==> src/rtl/gpio_mult_sequencer.sv <==
// Command master for the GPIO multiply/popcount peripheral: writes A1, A2, CTRL,
// waits out the compute time, reads STATUS, RESULT and ONES, returns one record per command.
module gpio_mult_sequencer #(
   parameter int          WAIT_CYCLES = 6,
   parameter logic [15:0] ADDR_A1     = 16'h037F,
   parameter logic [15:0] ADDR_A2     = 16'h0388,
   parameter logic [15:0] ADDR_CTRL   = 16'h03A0,
   parameter logic [15:0] ADDR_RES    = 16'h0390,
   parameter logic [15:0] ADDR_ONES   = 16'h0398
) (
   input  logic        clk,
   input  logic        n_reset,
   input  logic        cmd_valid,
   output logic        cmd_ready,
   input  logic [23:0] cmd_a1,
   input  logic [23:0] cmd_a2,
   output logic        res_valid,
   input  logic        res_ready,
   output logic [31:0] res_product,
   output logic [5:0]  res_ones,
   output logic        res_ovf,
   output logic        res_err,
   output logic [15:0] bus_addr,
   output logic        bus_wr,
   output logic        bus_rd,
   output logic [31:0] bus_wdata,
   input  logic [31:0] bus_rdata,
   output logic        busy,
   output logic [15:0] op_count,
   output logic [3:0]  dbg_state
);

   localparam logic [3:0] S_IDLE    = 4'd0;
   localparam logic [3:0] S_WR_A1   = 4'd1;
   localparam logic [3:0] S_WR_A2   = 4'd2;
   localparam logic [3:0] S_WR_CTRL = 4'd3;
   localparam logic [3:0] S_WAIT    = 4'd4;
   localparam logic [3:0] S_RD_STAT = 4'd5;
   localparam logic [3:0] S_RD_RES  = 4'd6;
   localparam logic [3:0] S_RD_ONES = 4'd7;
   localparam logic [3:0] S_OUT     = 4'd8;

   localparam logic [1:0] PH_SETUP  = 2'd0;
   localparam logic [1:0] PH_STROBE = 2'd1;
   localparam logic [1:0] PH_HOLD   = 2'd2;

   localparam logic [7:0] WAIT_LAST = (WAIT_CYCLES > 0) ? 8'(WAIT_CYCLES - 1) : 8'd0;

   logic [3:0]  state_q, state_d;
   logic [1:0]  phase_q, phase_d;
   logic [7:0]  wait_q, wait_d;
   logic [23:0] a1_q, a1_d, a2_q, a2_d;
   logic [31:0] res_product_q, res_product_d;
   logic [5:0]  res_ones_q, res_ones_d;
   logic        res_ovf_q, res_ovf_d;
   logic        res_err_q, res_err_d;
   logic [15:0] op_count_q, op_count_d;
   logic        is_wr, is_rd, last_phase;

   function automatic logic [5:0] popcount32(input logic [31:0] v);
      logic [5:0] c;
      c = '0;
      for (int i = 0; i < 32; i++) c = c + {5'd0, v[i]};
      return c;
   endfunction

   // Both streams transfer on a posedge where valid & ready are high; cmd_ready is
   // only offered in IDLE and res_valid only in OUT, so at most one command is in flight.
   assign cmd_ready   = (state_q == S_IDLE);
   assign res_valid   = (state_q == S_OUT);
   assign busy        = (state_q != S_IDLE);
   assign res_product = res_product_q;
   assign res_ones    = res_ones_q;
   assign res_ovf     = res_ovf_q;
   assign res_err     = res_err_q;
   assign op_count    = op_count_q;
   assign dbg_state   = state_q;

   always_comb begin
      state_d       = state_q;
      phase_d       = phase_q;
      wait_d        = wait_q;
      a1_d          = a1_q;
      a2_d          = a2_q;
      res_product_d = res_product_q;
      res_ones_d    = res_ones_q;
      res_ovf_d     = res_ovf_q;
      res_err_d     = res_err_q;
      op_count_d    = op_count_q;
      bus_addr      = '0;
      bus_wdata     = '0;

      case (state_q)
         S_WR_A1:   begin bus_addr = ADDR_A1;   bus_wdata = {8'h00, a1_q}; end
         S_WR_A2:   begin bus_addr = ADDR_A2;   bus_wdata = {8'h00, a2_q}; end
         S_WR_CTRL: begin bus_addr = ADDR_CTRL; bus_wdata = 32'h1;         end
         S_RD_STAT: bus_addr = ADDR_CTRL;
         S_RD_RES:  bus_addr = ADDR_RES;
         S_RD_ONES: bus_addr = ADDR_ONES;
         default:   ;
      endcase

      is_wr      = state_q inside {S_WR_A1, S_WR_A2, S_WR_CTRL};
      is_rd      = state_q inside {S_RD_STAT, S_RD_RES, S_RD_ONES};
      bus_wr     = is_wr && (phase_q == PH_STROBE);
      bus_rd     = is_rd && (phase_q == PH_STROBE);
      last_phase = (is_wr || is_rd) && (phase_q == PH_HOLD);
      if (is_wr || is_rd) phase_d = last_phase ? PH_SETUP : phase_q + 2'd1;

      // Read data is captured on the edge that leaves HOLD.
      case (state_q)
         S_IDLE: if (cmd_valid) begin
            a1_d    = cmd_a1;
            a2_d    = cmd_a2;
            state_d = S_WR_A1;
            phase_d = PH_SETUP;
         end
         S_WR_A1: if (last_phase) state_d = S_WR_A2;
         S_WR_A2: if (last_phase) state_d = S_WR_CTRL;
         S_WR_CTRL: if (last_phase) begin
            state_d = (WAIT_CYCLES == 0) ? S_RD_STAT : S_WAIT;
            wait_d  = '0;
         end
         S_WAIT: begin
            if (wait_q == WAIT_LAST) state_d = S_RD_STAT;
            else                     wait_d  = wait_q + 8'd1;
         end
         S_RD_STAT: if (last_phase) begin
            res_ovf_d = ~bus_rdata[0];
            state_d   = S_RD_RES;
         end
         S_RD_RES: if (last_phase) begin
            res_product_d = bus_rdata;
            state_d       = S_RD_ONES;
         end
         S_RD_ONES: if (last_phase) begin
            res_ones_d = bus_rdata[5:0];
            res_err_d  = (bus_rdata[5:0] != popcount32(res_product_q)) || (|bus_rdata[31:6]);
            state_d    = S_OUT;
         end
         S_OUT: if (res_ready) begin
            state_d    = S_IDLE;
            op_count_d = op_count_q + 16'd1;
         end
         default: state_d = S_IDLE;
      endcase
   end

   always_ff @(posedge clk or negedge n_reset) begin
      if (!n_reset) begin
         state_q       <= S_IDLE;
         phase_q       <= PH_SETUP;
         wait_q        <= '0;
         a1_q          <= '0;
         a2_q          <= '0;
         res_product_q <= '0;
         res_ones_q    <= '0;
         res_ovf_q     <= 1'b0;
         res_err_q     <= 1'b0;
         op_count_q    <= '0;
      end else begin
         state_q       <= state_d;
         phase_q       <= phase_d;
         wait_q        <= wait_d;
         a1_q          <= a1_d;
         a2_q          <= a2_d;
         res_product_q <= res_product_d;
         res_ones_q    <= res_ones_d;
         res_ovf_q     <= res_ovf_d;
         res_err_q     <= res_err_d;
         op_count_q    <= op_count_d;
      end
   end

endmodule
==> config.mk <==
export PLATFORM = asap7
export DESIGN_NAME = gpio_mult_sequencer
export DESIGN_NICKNAME = d
export VERILOG_FILES = /design/src/rtl/gpio_mult_sequencer.sv
export SDC_FILE = /design/constraint.sdc
export NUM_CORES = 1
export LEC_CHECK = 0
export ABC_AREA = 1
export BUFFER_PORTS_ARGS = -buffer_cell BUFx3_ASAP7_75t_R
export CAP_MARGIN = 0
export CELL_PAD_IN_SITES_DETAIL_PLACEMENT = 1
export CELL_PAD_IN_SITES_GLOBAL_PLACEMENT = 1
export CORE_MARGIN = 1
export CORE_UTILIZATION = 43
export CORNER = WC
export CTS_BUF_LIST = BUFx4_ASAP7_75t_R BUFx8_ASAP7_75t_R BUFx16f_ASAP7_75t_R
export CTS_CLUSTER_DIAMETER = 40
export DETAILED_ROUTE_END_ITERATION = 8
export GPL_ROUTABILITY_DRIVEN = 0
export PLACE_DENSITY_LB_ADDON = 0.2
export SLEW_MARGIN = 20
export SYNTH_ARGS = -nofsm -noshare
export SYNTH_HDL_FRONTEND = slang
export SYNTH_SLANG_ARGS = --single-unit
==> constraint.sdc <==
# times in ps, capacitances in fF
create_clock -name clk -period 1440 [get_ports clk]
set_input_delay 216 -clock clk [delete_from_list [all_inputs] [get_ports clk]]
set_output_delay 216 -clock clk [all_outputs]
set_load 1 [all_outputs]
==> Word level (Yosys, flattened, before mapping) <==
Index checks and enable logic that the tools add are counted.
{ "word_totals": {"regBits": 118, "inputBits": 84} }
{ "op_classes": {"n_eq_ne": 22, "addsub": 34, "n_reduce_logical": 19, "bitwise_logic": 1, "mux": 19} }
{ "ops": {"columns": ["op", "n"], "rows": [
  ["$add A6 B1 Y6", 26],
  ["$pmux W24 S3", 1],
  ["$pmux W10 S5", 1],
  ["$mux W4", 9],
  ["$pmux W4 S9", 1],
  ["$reduce_or A26 Y1", 1],
  ["$ne A2 B2 Y1 const B", 9],
  ["$add A16 B1 Y16 const B", 1],
  ["$eq A4 B3 Y1 const B", 4],
  ["$mux W8", 2],
  ["$pmux W8 S2", 1],
  ["$reduce_and A2 Y1", 5],
  ["$reduce_and A9 Y1", 1],
  ["$add A8 B1 Y8 const B", 1],
  ["$eq A4 B2 Y1 const B", 2],
  ["$eq A8 B3 Y1 const B", 1],
  ["$mux W2", 4],
  ["$add A5 B1 Y6", 1],
  ["$ne A6 B6 Y1", 1],
  ["$reduce_bool A3 Y1", 2],
  ["$add A4 B1 Y5", 1],
  ["$add A3 B1 Y4", 1],
  ["$eq A4 B1 Y1 const B", 1],
  ["$eq A4 B4 Y1 const B", 1],
  ["other kinds (14)", 17]
]} }

==> Depth between registers and ports, before layout <==
Gate-level depths: netlist (run 1).
{ "depth": {"ltp_word": 33, "ltp_mapped": 18} }

==> Worst setup path after synthesis (run 1) <==
OpenSTA, ideal clock, no wires.
{ "synth_path": {"path_type": "reg2reg", "from": "register res_product_q[1], in the netlist res_product[1]", "to": "register res_err_q, in the netlist res_err", "setup_slack_ps": 334.1, "arrival_time_ps": 1093.1, "stages_incl_launch_ff": 17, "period_less_slack_ps": 1105.9, "setup_ps": 12.8, "t_required_ps": 1427.2, "cell_sequence": "DFFASRHQNx1 -> INVx1 -> FAx1 -> FAx1 -> INVx1 -> FAx1 -> FAx1 -> INVx1 -> FAx1 -> INVx1 -> FAx1 -> FAx1 -> XNOR2x2 -> AND5x1 -> AND3x1 -> AND3x1 -> AOI21x1"} }
{ "synth_between": {"elab_chain_len": 33} }
{ "synth_lines": {"columns": ["item", "line_no", "text"], "rows": [
  ["start: declaration", "53", "logic [31:0] res_product_q, res_product_d;"],
  ["start signal: assignment", "167", "res_product_q <= res_product_d;"],
  ["$add A1 B1 Y2", "63", "for (int i = 0; i < 32; i++) c = c + {5'd0, v[i]};"],
  ["$add A2 B1 Y3", "63", null],
  ["$add A3 B1 Y4", "63", null],
  ["$add A4 B1 Y5", "63", null],
  ["$add A5 B1 Y6", "63", null],
  ["$add A6 B1 Y6 (26 in series)", "63", null],
  ["$ne A6 B6 Y1", "138", "res_err_d = (bus_rdata[5:0] != popcount32(res_product_q)) || (|bus_rdata[31:6]);"],
  ["$logic_or A1 B1 Y1", "138", null],
  ["end signal: assignment", "170", "res_err_q <= res_err_d;"],
  ["end: declaration", "56", "logic res_err_q, res_err_d;"]
]} }
Every way passes these cells.
A chain may end at the register's enable or synchronous reset.

==> Worst setup path after layout (run 1) <==
Same ends and word-level chain as after synthesis.

==> results of run 1 <==
## cells in the mapped netlist, types with 3 or more instances
cell type / instances / area share [%]
NAND3x2: 3 / 0.88
BUFx2: 66 / 4.8
NAND3x1: 4 / 0.64
AO32x1: 23 / 2.7
XOR2x2: 24 / 3.9
AOI21x1: 4 / 0.47
XNOR2x2: 3 / 0.48
INVx2: 5 / 0.29
OA21x2: 23 / 2.4
AND4x1: 6 / 0.61
FAx1: 24 / 4.9
AO21x1: 87 / 7.6
DFFASRHQNx1: 118 / 45
INVx1: 170 / 7.5
NAND2x1: 25 / 2.2
NOR2x1: 92 / 8.1
OAI21x1: 3 / 0.35
AND2x2: 16 / 1.4
NOR2x2: 3 / 0.44
NOR3x1: 4 / 0.64
AND3x1: 18 / 1.6
## cells by family (layout without fill, tap and decap cells)
kind of cell    after synthesis  in the layout  synth area share, %
fa+ha+maj                    25             25                 5.04
buf+inv                     246            401                 13.2
simple gates                183            183                 18.3
flops                       118            118                 44.8
other cells                   2            132               0.0877
compound gates              145            145                 14.2
xor+xnor                     27             27                 4.34
## metal layers
layer	share of wire, %	track usage [%]	vias to the layer above
M1	-	-	2618
M2	39	20.6	3856
M3	46	17.5	382
M4	9.6	4.14	132
M5	4.8	3.33	4
M6	0	0	0
M7	0	0	-
## state kept, by name, summed over array words and instances (netlist names)
signal and count:
res_product 32, a1_q 24, a2_q 24, op_count 16, wait_q 8, res_ones 6
dbg_state 4, phase_q 2, res_err 1, res_ovf 1
## path summary, 6_finish.rpt
check / startpoint / end / slack [ps]
worst min-delay path: wait_q[2] / wait_q[2] / 82
worst max-delay path: res_product[1] / res_err / 246
max in group asynchronous: n_reset / op_count[14] / 1137
worst max register to register: res_product[1] / res_err / 246
worst min register to register: wait_q[2] / wait_q[2] / 82
min in group asynchronous: n_reset / phase_q[1] / 85
## stage by stage
step                      setup slack, ps  hold WS [ps]  util (%)  std cells  area [um2]
after global placement                265          82.8      52.2       1105         120
after detailed placement              248          83.7      52.2       1105         120
final                                 246          82.3      55.8       1143         128
after floorplan                       334          80.4         -        876         105
after global routing                  171          80.1      55.8       1143         128
after CTS                             231          83.3      55.1       1137         126
## final cells by class
type | count | area (um2)
Fill cell | 1675 | 102
Sequential cell | 118 | 44.7
Multi-Input combinational cell | 380 | 41.7
Timing Repair Buffer | 192 | 17.8
Inverter | 177 | 7.96
Tie cell | 132 | 5.77
Clock buffer | 20 | 5.69
Tap cell | 112 | 3.27
Clock inverter | 12 | 0.948
## worst max-delay path, cell delays in order, from the launching register on
cell and delay, ps:
DFFASRHQNx1 98, INVx1 37, FAx1 107, FAx1 65
INVx1 38, FAx1 111, FAx1 127, INVx1 32
FAx1 65, INVx1 29, FAx1 143, FAx1 116
XNOR2x2 55, AND5x1 60, AND3x1 39, AND3x1 39
AOI21x1 15
==> metrics list, run 1 <==
- Overall die height: 17.2 um
* CTS Sinks: 118
* Number of DRC violations after detailed routing: 0
- Dividing the detail-routed wire length by the instance count gives 1.92 um.
- The routed design uses around 1000 um of M3 wire.
- In this run the standard cell core region covers 229 um2.
* Standard-cell rows: 56
* Detailed-placement wirelength estimate: 1670 um
- Starting utilization of the core area: 43.5%
* M2 Wirelength: 853 um
* Global-route wire length before repair: 3530 um
* Die area: 297 um2
- The min-delay analysis places its worst path in the category flop to flop.
- The final critical path takes up 82.9% of the cycle.
- Of all flip-flops after synthesis, the portion carrying an async set or reset was 100%.
* Commonest cells after routing, fill and taps aside: 182 x BUFx3, 170 x INVx1, 118 x DFFASRHQNx1, 118 x TIEHIx1, 92 x NOR2x1
- Post-synthesis sequential area ratio: 44.8%
* Mean Syn Cell Area: 0.134 um2
- The final hold violation count is 0.
- In this run, the number of DRC markers left after iteration 0 of detailed routing was around 190.
- Post-CTS Hold Fix Bufs: 0
- Most common flop cell mapped by yosys: DFFASRHQNx1
* Antenna diodes: 0
- Kind of end point of the critical path: flop
* Post-Syn Area: 99.8 um2
- Worst-path maximum fanout: 3
* Vias after detailed routing: about 7,000
- Dividing the detail-routed via count by the number of cells gives a little over 6.
- Once the clock tree was built, the setup fixing pass inserted 0 buffers.
* Vias in the first global route: about 7,000
- For the final database, setup skew stands at 11.5 ps.
- Crit path required time: 1579 ps
- Number of H-tree levels: 4
- Number of standard cells after synthesis: 746
* Post-cts repair resize count: 0
* Final Slew Violations: 0
- Share of post-route cells with drive strength above 1: 30.3%
- Measured along the x axis, the die boundary spans roughly 17 um.
- Buffers added on ports: 182
- Number of cells on the worst reg-to-reg path: 16
- Most common library cell in the layout ignoring fill and taps: BUFx3
* Data arrival time of the critical path: ~1300 ps
- Clock slew seen by the registers of the worst setup and hold paths: 20 ps
- M4 layer wire length in the routed design: 211 um
* Maximum Capacitance Violations: 0
- TritonCTS built the clock tree.
- Result of the run: completed
- Critical path class: flop to flop
- Counting distinct cell types in the post-synthesis netlist gives 39.
- Kind of start point of the critical path: flop
- Achievable clock frequency: 837 MHz
- The area growth from synthesis to layout is 28.2%.
- First-pass DRT Iterations: 4
- Final setup TNS: 0 ps
- Number of primary I/O pins: approximately 200
- After the last flow step, the layout net total stands at 1,126.
- Setup repair after global routing missed its margin: no
- Normalized max-slew margin: 28.2%
- In this run the remaining antenna-violating nets after routing total 0.
- Wires add up to between 2000 and 2500 um.
* Grt total ovfl: 0
* Maximum clock insertion buffer count: 2
* Worst hold stages: 1
- Setup violations remaining at the end of the flow were counted as 0.
- Min Tclk post-route: 1194 ps
- Entering global routing, the biggest net connects 83 pins.
* Slew @ Worst Pin: about 230 ps
* Flip-flop and latch count after synthesis: 118
- Number of synthesis warnings: 1
* Cell at the root of the clock tree: BUFx4
- Combined global-route utilization of all metal layers: 9.22%
- Num CTS Buffers: 17
- Clock latency reported for the late side of the worst-skew pair: 157 ps
Power of run 1 is not shown: default switching activity piles up to over one toggle a cycle in this logic, so the estimate is an artifact.
==> run 2: changes to the inputs <==
--- a/config.mk
+++ b/config.mk
@@ -5,13 +5,13 @@
 export SDC_FILE = /design/constraint.sdc
 export NUM_CORES = 1
 export LEC_CHECK = 0
-export ABC_AREA = 1
+export ABC_AREA = 0
 export BUFFER_PORTS_ARGS = -buffer_cell BUFx3_ASAP7_75t_R
 export CAP_MARGIN = 0
 export CELL_PAD_IN_SITES_DETAIL_PLACEMENT = 1
 export CELL_PAD_IN_SITES_GLOBAL_PLACEMENT = 1
 export CORE_MARGIN = 1
-export CORE_UTILIZATION = 43
+export CORE_UTILIZATION = 39
 export CORNER = WC
 export CTS_BUF_LIST = BUFx4_ASAP7_75t_R BUFx8_ASAP7_75t_R BUFx16f_ASAP7_75t_R
 export CTS_CLUSTER_DIAMETER = 40
==> constraint.sdc (replaced) <==
# times in ps, capacitances in fF
create_clock -name clk -period 1010 [get_ports clk]
set_input_delay 151.5 -clock clk [delete_from_list [all_inputs] [get_ports clk]]
set_output_delay 151.5 -clock clk [all_outputs]
set_load 1 [all_outputs]
==> run 2 against run 1 <==
Net effect:
- critical path type unchanged
- critical path depth stayed put
- the run now ends with negative setup slack unresolved
- critical endpoint unchanged
- maximum frequency increased by 3.0%
- hold slack got worse by 76 ps
- routed wire length shrank 0.32%
- worst setup slack got worse by 400 ps
==> metrics list, run 2 <==
* Result of the run: complete, but fails checks
- Violated checks: negative setup slack
* Number of hold violations in the final report: 0 (unchanged)
- Setup violation total in the final timing report: 1 (+1)
- Final Util: 53.0% (-2.8 points)
- Most instantiated library cell after synthesis: DFFASRHQNx1
* Pin count of the biggest net entering global routing: 74 (-11%)
- Cell at the root of the clock tree: BUFx4
* M2 Wirelength: 837 um (-1.9%)
- The number of detailed-routing iterations run before antenna repair came to 2 (-2).
* Grt total ovfl: 0 (unchanged)
- The maximum net fanout on the critical path is 2 (-1).
- M4 layer wire length in the routed design: 199 um (-5.7%)
- R2R Path Start: res_product[0]
* Post-CTS Hold Fix Bufs: 0 (unchanged)
- Kind of end point of the critical path: flop
- Compared with the post-synthesis result, the final layout area differs by 34.2%.
- The setup path with the least slack is of type flop to flop.
* First element of the critical path: res_product[0]
- Starting utilization of the core area: 39.5% (-4.0 points)
* Drt first-iter violations: 111 (-42%)
- The HPWL reported at the end of detailed placement is 1660 um (-0.73%).
* Number of nets still failing antenna checks after routing: 0 (unchanged)
- The fraction of final layout cells with drive strength greater than 1 is 37.2% (+6.9 points).
- Class of the tightest hold or removal check: input port to asynchronous set/reset pin
- The number of buffers on the longest clock path is 2 (unchanged).
- Crit path required time: 1153 ps (-426 ps)
- M3 WL: 1050 um (+3.6%)
- Die area: 308 um2 (+3.6%)
- The aggregate global-route resource usage is 8.70% (-0.52 points).
- The via count normalized by instance count came to 6.28 (+2.7%).
- Most common library cell in the layout ignoring fill and taps: BUFx3
* Commonest cells after routing, fill and taps aside: 184 x BUFx3, 118 x DFFASRHQNx1, 118 x TIEHIx1
* Total wire length after detailed routing: 2180 um (-0.32%)
- Global-route wire length before repair: 3420 um (-3.2%)
- The count of buffers inserted at the top-level ports was 182 (unchanged).
- The clock period minus worst slack came to 1160 ps (-34.5 ps).
- Number of H-tree levels: 4 (unchanged)
* Vias in the first global route: 6,692 (-4.4%)
- The commonest cells after synthesis are 118 x DFFASRHQNx1, 95 x INVx1, 62 x AO21x1, 58 x NOR2x1, 51 x NAND2x1.
- Flip-flop and latch count after synthesis: 118 (unchanged)
- The DRC violation count after routing came to 0 (unchanged).
* Largest register FFs: 32 (unchanged)
- Data arrival time of the critical path: 1303 ps (-31 ps)
* CTS Sinks: 118 (unchanged)
- # nets final: 1,084 (-3.7%)
* Post-Syn Area: 94.1 um2 (-5.6%)
* Distinct cell type count of the synthesized netlist: 32 (-18%)
* Fin Hold WS: 6.46 ps (-75.9 ps)
* Standard-cell rows: 57 (+1.8%)
* TritonCTS clock tree: done
- Post-Place Setup Slack: -150 ps (-398 ps)
* Final WS setup: -150 ps (-395 ps)
- Setup repair after global routing could not meet its margin everywhere.
- The number of pins exceeding their max-slew limit in the final report came to 0 (unchanged).
* Yosys top cell area share: 47.5% (+2.7 points)
- Final period utilization: 115% (+32 points)
* Achievable clock frequency: 862 MHz (+3.0%)
- Num CTS Buffers: 17 (unchanged)
- The number of top-level pins is 197 (unchanged).
- Overall die height: 17.5 um (+1.8%)
- Kind of start point of the critical path: flop
* Number of cells on the worst reg-to-reg path: 16 (unchanged)
* Register-to-register setup slack: -150 ps (-395 ps)
* Clock Skews: 12.4 ps (+0.919 ps)
- Normalized max-slew margin: 27.7% (-0.48 points)
- Top post-synthesis cells by area: DFFASRHQNx1 48%, AO21x1 5.8%, NOR2x1 5.4%
- The insertion delay to the later sink of the worst-skew pair was 158 ps (about the same).
- The average footprint of a synthesized cell was 0.146 um2 (+9.3%).
- Fraction of registers with async set or reset after synthesis: 100% (unchanged)
- The post-synthesis sequential area ratio was 47.5% (+2.7 points).
* Routed length per instance: 1.98 um (+3.3%)
* Maximum Capacitance Violations: 0 (unchanged)
- The core box area is 239 um2 (+4.0%).
- In this run the worst setup path terminates at res_err.
- The clock-pin slew on the worst setup and hold paths is 21 ps (about the same).
- Crit Reg-Reg Endpoint: res_err
- The synthesized netlist cell count was 644 (-14%).
- The warning count from the yosys run is 1 (unchanged).
- Filler cell count in the final layout: 1,692 (+1.0%)
* Most common flop cell mapped by yosys: DFFASRHQNx1
- The biggest area contributor in the post-synthesis netlist is DFFASRHQNx1.
- The chip width came to 17.5 um (+1.8%).
- Slew @ Worst Pin: 231 ps (+1.53 ps)
- Vias after detailed routing: 6,927 (-0.93%)
- Antenna diodes: 0 (unchanged)
==> run 2: cell types whose count changed after synthesis, moves of 18 or more <==
cell     previous run  this run
XOR2x2             24         5
INVx1             170        95
XNOR2x2             3        22
OA21x2             23        46
NAND2x1            25        51
AO32x1             23         0
AO21x1             87        62
BUFx2              66        48
NOR2x1             92        58
OAI22x1             0        23
==> run 2: critical path, stage by stage (launching register included) <==
cell and delay, ps:
DFFASRHQNx1 98, INVx2 26, FAx1 97, FAx1 57
INVx1 36, FAx1 102, FAx1 120, INVx1 29
FAx1 74, INVx1 35, FAx1 120, FAx1 103
XOR2x2 54, OR4x1 51, OR4x1 59, OR3x1 45
OA31x2 37
==> run 2: cell families after synthesis <==
family | after synthesis | share of synthesized area (%)
AND/OR/NAND/NOR | 179 | 17.3
adder cells (fa/ha/maj) | 25 | 5.34
buffers and inverters | 148 | 8.53
other | 2 | 0.0929
XOR/XNOR | 28 | 4.79
flip-flops | 118 | 47.5
AO/OA/AOI/OAI | 144 | 16.4
==> run 2: area by class of cell <==
type | instances | area [um2] | share of cell area, %
flip-flops and latches | 118 | 44.7 | 35.4
multi-input cells | 376 | 41.3 | 32.7
repair buffers | 234 | 19.9 | 15.8
tie cells | 132 | 5.77 | 4.57
clock buffers | 19 | 5.58 | 4.42
inverters | 97 | 4.33 | 3.43
well taps | 114 | 3.32 | 2.63
clock inverters | 13 | 1.40 | 1.11
==> run 2: stage by stage <==
| stage | cells | TNS, ps | area, um2 |
|---|---|---|---|
| after global routing | 1103 | -212 | 126 |
| after CTS | 1096 | -160 | 126 |
| after detailed placement | 1064 | -150 | 119 |
| final | 1103 | -150 | 126 |
| after global placement | 1064 | -128 | 119 |
| after floorplan | 774 | -128 | 99.8 |
==> run 2: how the worst min path moves through the flow <==
stage              endpoint  slack, ps  cells after the start
3_3_place_gp   op_count[15]        102                      2
3_5_place_dp   op_count[15]        103                      2
5_1_grt            a1_q[22]          4                      1
4_1_cts            a1_q[22]         12                      1
6_report           a1_q[22]          6                      1
2_1_floorplan       res_ovf        100                      2
==> run 2: timing repair <==
item / CTS / global route
endpoints found under the hold margin: 0 / 0
setup buffers: 0 / 7
pin swaps: 1 / 12
resized for setup: 1 / 2
endpoints found under the setup margin: 1 / 1
==> run 2: per-layer routing <==
layer  track usage, %  vias to the layer above  share of wire (%)
M6                  0                        0                  0
M5               2.64                        0                4.1
M3               16.9                      379                 48
M2               20.0                     3892                 38
M1                  -                     2543                  -
M7                  0                        -                  0
M4               3.43                      113                9.1
Power of run 2 is left out for the same reason.
==> run 3: changes to the inputs <==
--- a/config.mk
+++ b/config.mk
@@ -5,19 +5,20 @@
 export SDC_FILE = /design/constraint.sdc
 export NUM_CORES = 1
 export LEC_CHECK = 0
-export ABC_AREA = 0
+export ABC_AREA = 1
 export BUFFER_PORTS_ARGS = -buffer_cell BUFx3_ASAP7_75t_R
 export CAP_MARGIN = 0
 export CELL_PAD_IN_SITES_DETAIL_PLACEMENT = 1
 export CELL_PAD_IN_SITES_GLOBAL_PLACEMENT = 1
 export CORE_MARGIN = 1
-export CORE_UTILIZATION = 39
+export CORE_UTILIZATION = 38
 export CORNER = WC
 export CTS_BUF_LIST = BUFx4_ASAP7_75t_R BUFx8_ASAP7_75t_R BUFx16f_ASAP7_75t_R
 export CTS_CLUSTER_DIAMETER = 40
 export DETAILED_ROUTE_END_ITERATION = 8
 export GPL_ROUTABILITY_DRIVEN = 0
 export PLACE_DENSITY_LB_ADDON = 0.2
+export RECOVER_POWER = 50
 export SLEW_MARGIN = 20
 export SYNTH_ARGS = -nofsm -noshare
 export SYNTH_HDL_FRONTEND = slang
==> run 3 against run 2 <==
Net effect:
- the flow finishes with violations (max-slew violations, negative setup slack)
- die area is 7.8% higher
- global-route usage is 0.18 points lower
- sequential cell count stayed put
- routed wire length is 3.8% higher
- cell count is 6.2% higher
- maximum frequency is 4.6% higher
- largest cell class unchanged
==> metrics list, run 3 (synthesized netlist as in run 1, its figures left out) <==
- Walking the worst path, the cells encountered are INVx2, FAx1, FAx1, INVx1, FAx1, INVx1, FAx1, INVx1, FAx1, INVx1, FAx1, NAND2x1, FAx1, XNOR2x2, AND5x1, AND3x1, AND3x1, AOI21x1.
* TritonCTS clock tree: done
- Number of hold violations in the final report: 0 (unchanged)
* R2R Path Start: res_product[19]
* Signed area change from the synthesized netlist to the final layout: 29.7%
- The path with the worst hold slack has its endpoint at a1_q[15].
- The critical path is of the flop to flop type.
- CTS Sinks: 118 (unchanged)
- Along the worst hold path, the cell count comes to 2.
- STA classifies the critical path startpoint as a flop.
- Final period utilization: 110% (-5.1 points)
* M3 WL: 1020 um (-3.6%)
- The die extent in y came to 18.2 um (+3.8%).
* Commonest cells after routing, fill and taps aside: 173 x BUFx3, 165 x INVx1, 118 x DFFASRHQNx1, 118 x TIEHIx1, 93 x NOR2x1
* Crit path required time: 1149 ps (-4 ps)
- Final Util: 50.3% (-2.7 points)
* M2 Wirelength: 885 um (+5.7%)
- Standard-cell rows: 59 (+3.5%)
- Clock Skews: 15.4 ps (+3.02 ps)
- Num CTS Buffers: 17 (unchanged)
- The maximum number of pins on one net before global-route repair was 97 (+31%).
- Number of H-tree levels: 4 (unchanged)
- Cell repeated most along the worst path: FAx1
- Clock slew seen by the registers of the worst setup and hold paths: 21 ps (about the same)
- The number of buffers on the longest clock path is 2 (unchanged).
- Grt total ovfl: 0 (unchanged)
- Total wire length after detailed routing: 2260 um (+3.8%)
* Die area: 331 um2 (+7.8%)
- The checks that failed: max-slew violations, negative setup slack.
- Class of the tightest hold or removal check: input port to flop
- The achievable clock frequency was 902 MHz (+4.6%).
- The count of max-cap constraint violations is 0 (unchanged).
- The biggest cell delay along the critical path was 102 ps (-19 ps).
- Area of the placeable core: 257 um2 (+7.8%)
- The slowest stage of the critical path is the FAx1 cell.
- Number of nets still failing antenna checks after routing: 0 (unchanged)
- Setup violation total in the final timing report: 1 (unchanged)
- Combined global-route utilization of all metal layers: 8.52% (-0.18 points)
* Startpoint of the worst hold path: cmd_a1[15]
- Register-to-register setup slack: -98 ps (+51 ps)
- The post-layout net count is 1,148 (+5.9%).
- Number of DRC violations after detailed routing: 0 (unchanged)
- Slew @ Worst Pin: 467 ps (+235 ps)
- Setup repair after global routing could not meet its margin everywhere.
- The flow ran to the end, but the final reports show violations.
- The insertion delay to the later sink of the worst-skew pair was 161 ps (+3 ps).
* Cell at the root of the clock tree: BUFx4
- The number of diodes added for antenna fixing was 0 (unchanged).
- Vias in the first global route: 7,069 (+5.6%)
- Via density: 6.00 (-4.4%)
* Routed length per instance: 1.93 um (-2.3%)
* Crit Reg-Reg Endpoint: res_err
- Filler cell count in the final layout: 1,801 (+6.4%)
- Leaving out fill and tap cells, the most frequent cell in the layout is BUFx3.
* Largest register FFs: 32 (unchanged)
- Data arrival time of the critical path: 1248 ps (-55 ps)
- Detailed-placement wirelength estimate: 1720 um (+4.2%)
* DIE WIDTH: 18.2 um (+3.8%)
- The starting density of the core is 38.8% (-0.68 points).
* Final setup TNS: -98.4 ps (+51.2 ps)
- M4 layer wire length in the routed design: 250 um (+26%)
- The clock period minus worst slack is 1108 ps (-51.2 ps).
- Buffers added on ports: 182 (unchanged)
* Number of primary I/O pins: 197 (unchanged)
* Normalized max-slew margin: -45.8% (-74 points)
* Share of post-route cells with drive strength above 1: 31.9% (-5.3 points)
* Number of cells on the worst reg-to-reg path: 18 (+2)
- Final WS setup: -98.4 ps (+51.2 ps)
- The DRC marker count from the first detailed-route iteration came to 165 (+49%).
- First-pass DRT Iterations: 4 (+2)
- Fin Hold WS: 22.5 ps (+16.0 ps)
- Worst-path maximum fanout: 2 (unchanged)
- Final Slew Violations: 186 (+186)
- In this run the worst setup path begins at res_product[19].
* Global-route wire length before repair: 3560 um (+4.0%)
* Kind of end point of the critical path: flop
* Vias after detailed routing: 7,029 (+1.5%)
run 3: changes by cell type in the layout (fill, tap and decap cells not counted), moves of 11 or more:
cell / delta
NOR2x1: +35
OR3x1: -16
AND2x2: +11
AO32x1: +23
NAND2x1: -26
BUFx3: -11
OR4x1: -11
AO21x1: +25
XOR2x2: +19
INVx1: +74
XNOR2x2: -19
OAI22x1: -23
OA21x2: -23
run 3: cell type report:
cell class              instances  area [um2]  share of cell area, %
multi-input cells             380        41.4                   32.0
clock inverters                12        1.56                   1.21
clock buffers                  20        5.69                   4.39
well taps                     118        3.44                   2.66
repair buffers                214        18.8                   14.5
tie cells                     132        5.77                   4.46
inverters                     177        8.03                   6.21
flip-flops and latches        118        44.7                   34.6
run 3: what timing repair did:
item	in CTS	in global routing
resized for setup	3	1
setup endpoints to repair	1	1
hold buffers	0	0
setup buffers	1	0
pin swaps	2	1
hold endpoints to repair	0	0
run 3: worst max-delay path by stage:
stage	cells past startpoint	end	slack, ps
floorplan	18	res_err	-64
global placement	18	res_err	-77
detailed placement	18	res_err	-105
CTS	18	res_err	-108
global route	18	res_err	-160
finish	18	res_err	-98
run 3: per-layer routing:
| metal | vias to the layer above | share of wire (%) | global-route usage, % |
|---|---|---|---|
| M3 | 368 | 45 | 15.8 |
| M6 | 0 | 0 | 0 |
| M2 | 3879 | 39 | 19.4 |
| M7 | - | 0 | 0 |
| M4 | 119 | 11 | 4.08 |
| M5 | 0 | 4.9 | 3.02 |
| M1 | 2663 | - | - |
run 3: critical path, delay by kind of cell, from the launching register on:
kind            cells  cell delay (ps)
simple gates        4              181
compound gates      1               15
fa+ha+maj           7              595
buf+inv             5              148
xor+xnor            1               53
flops               1               95
run 3: stage by stage:
step	cells	setup WS (ps)	area [um2]
after detailed placement	1134	-105	122
after floorplan	876	-64.0	105
after global routing	1171	-160	129
after CTS	1167	-108	129
after global placement	1134	-76.7	122
final	1171	-98.4	129
Power of run 3 is left out for the same reason.
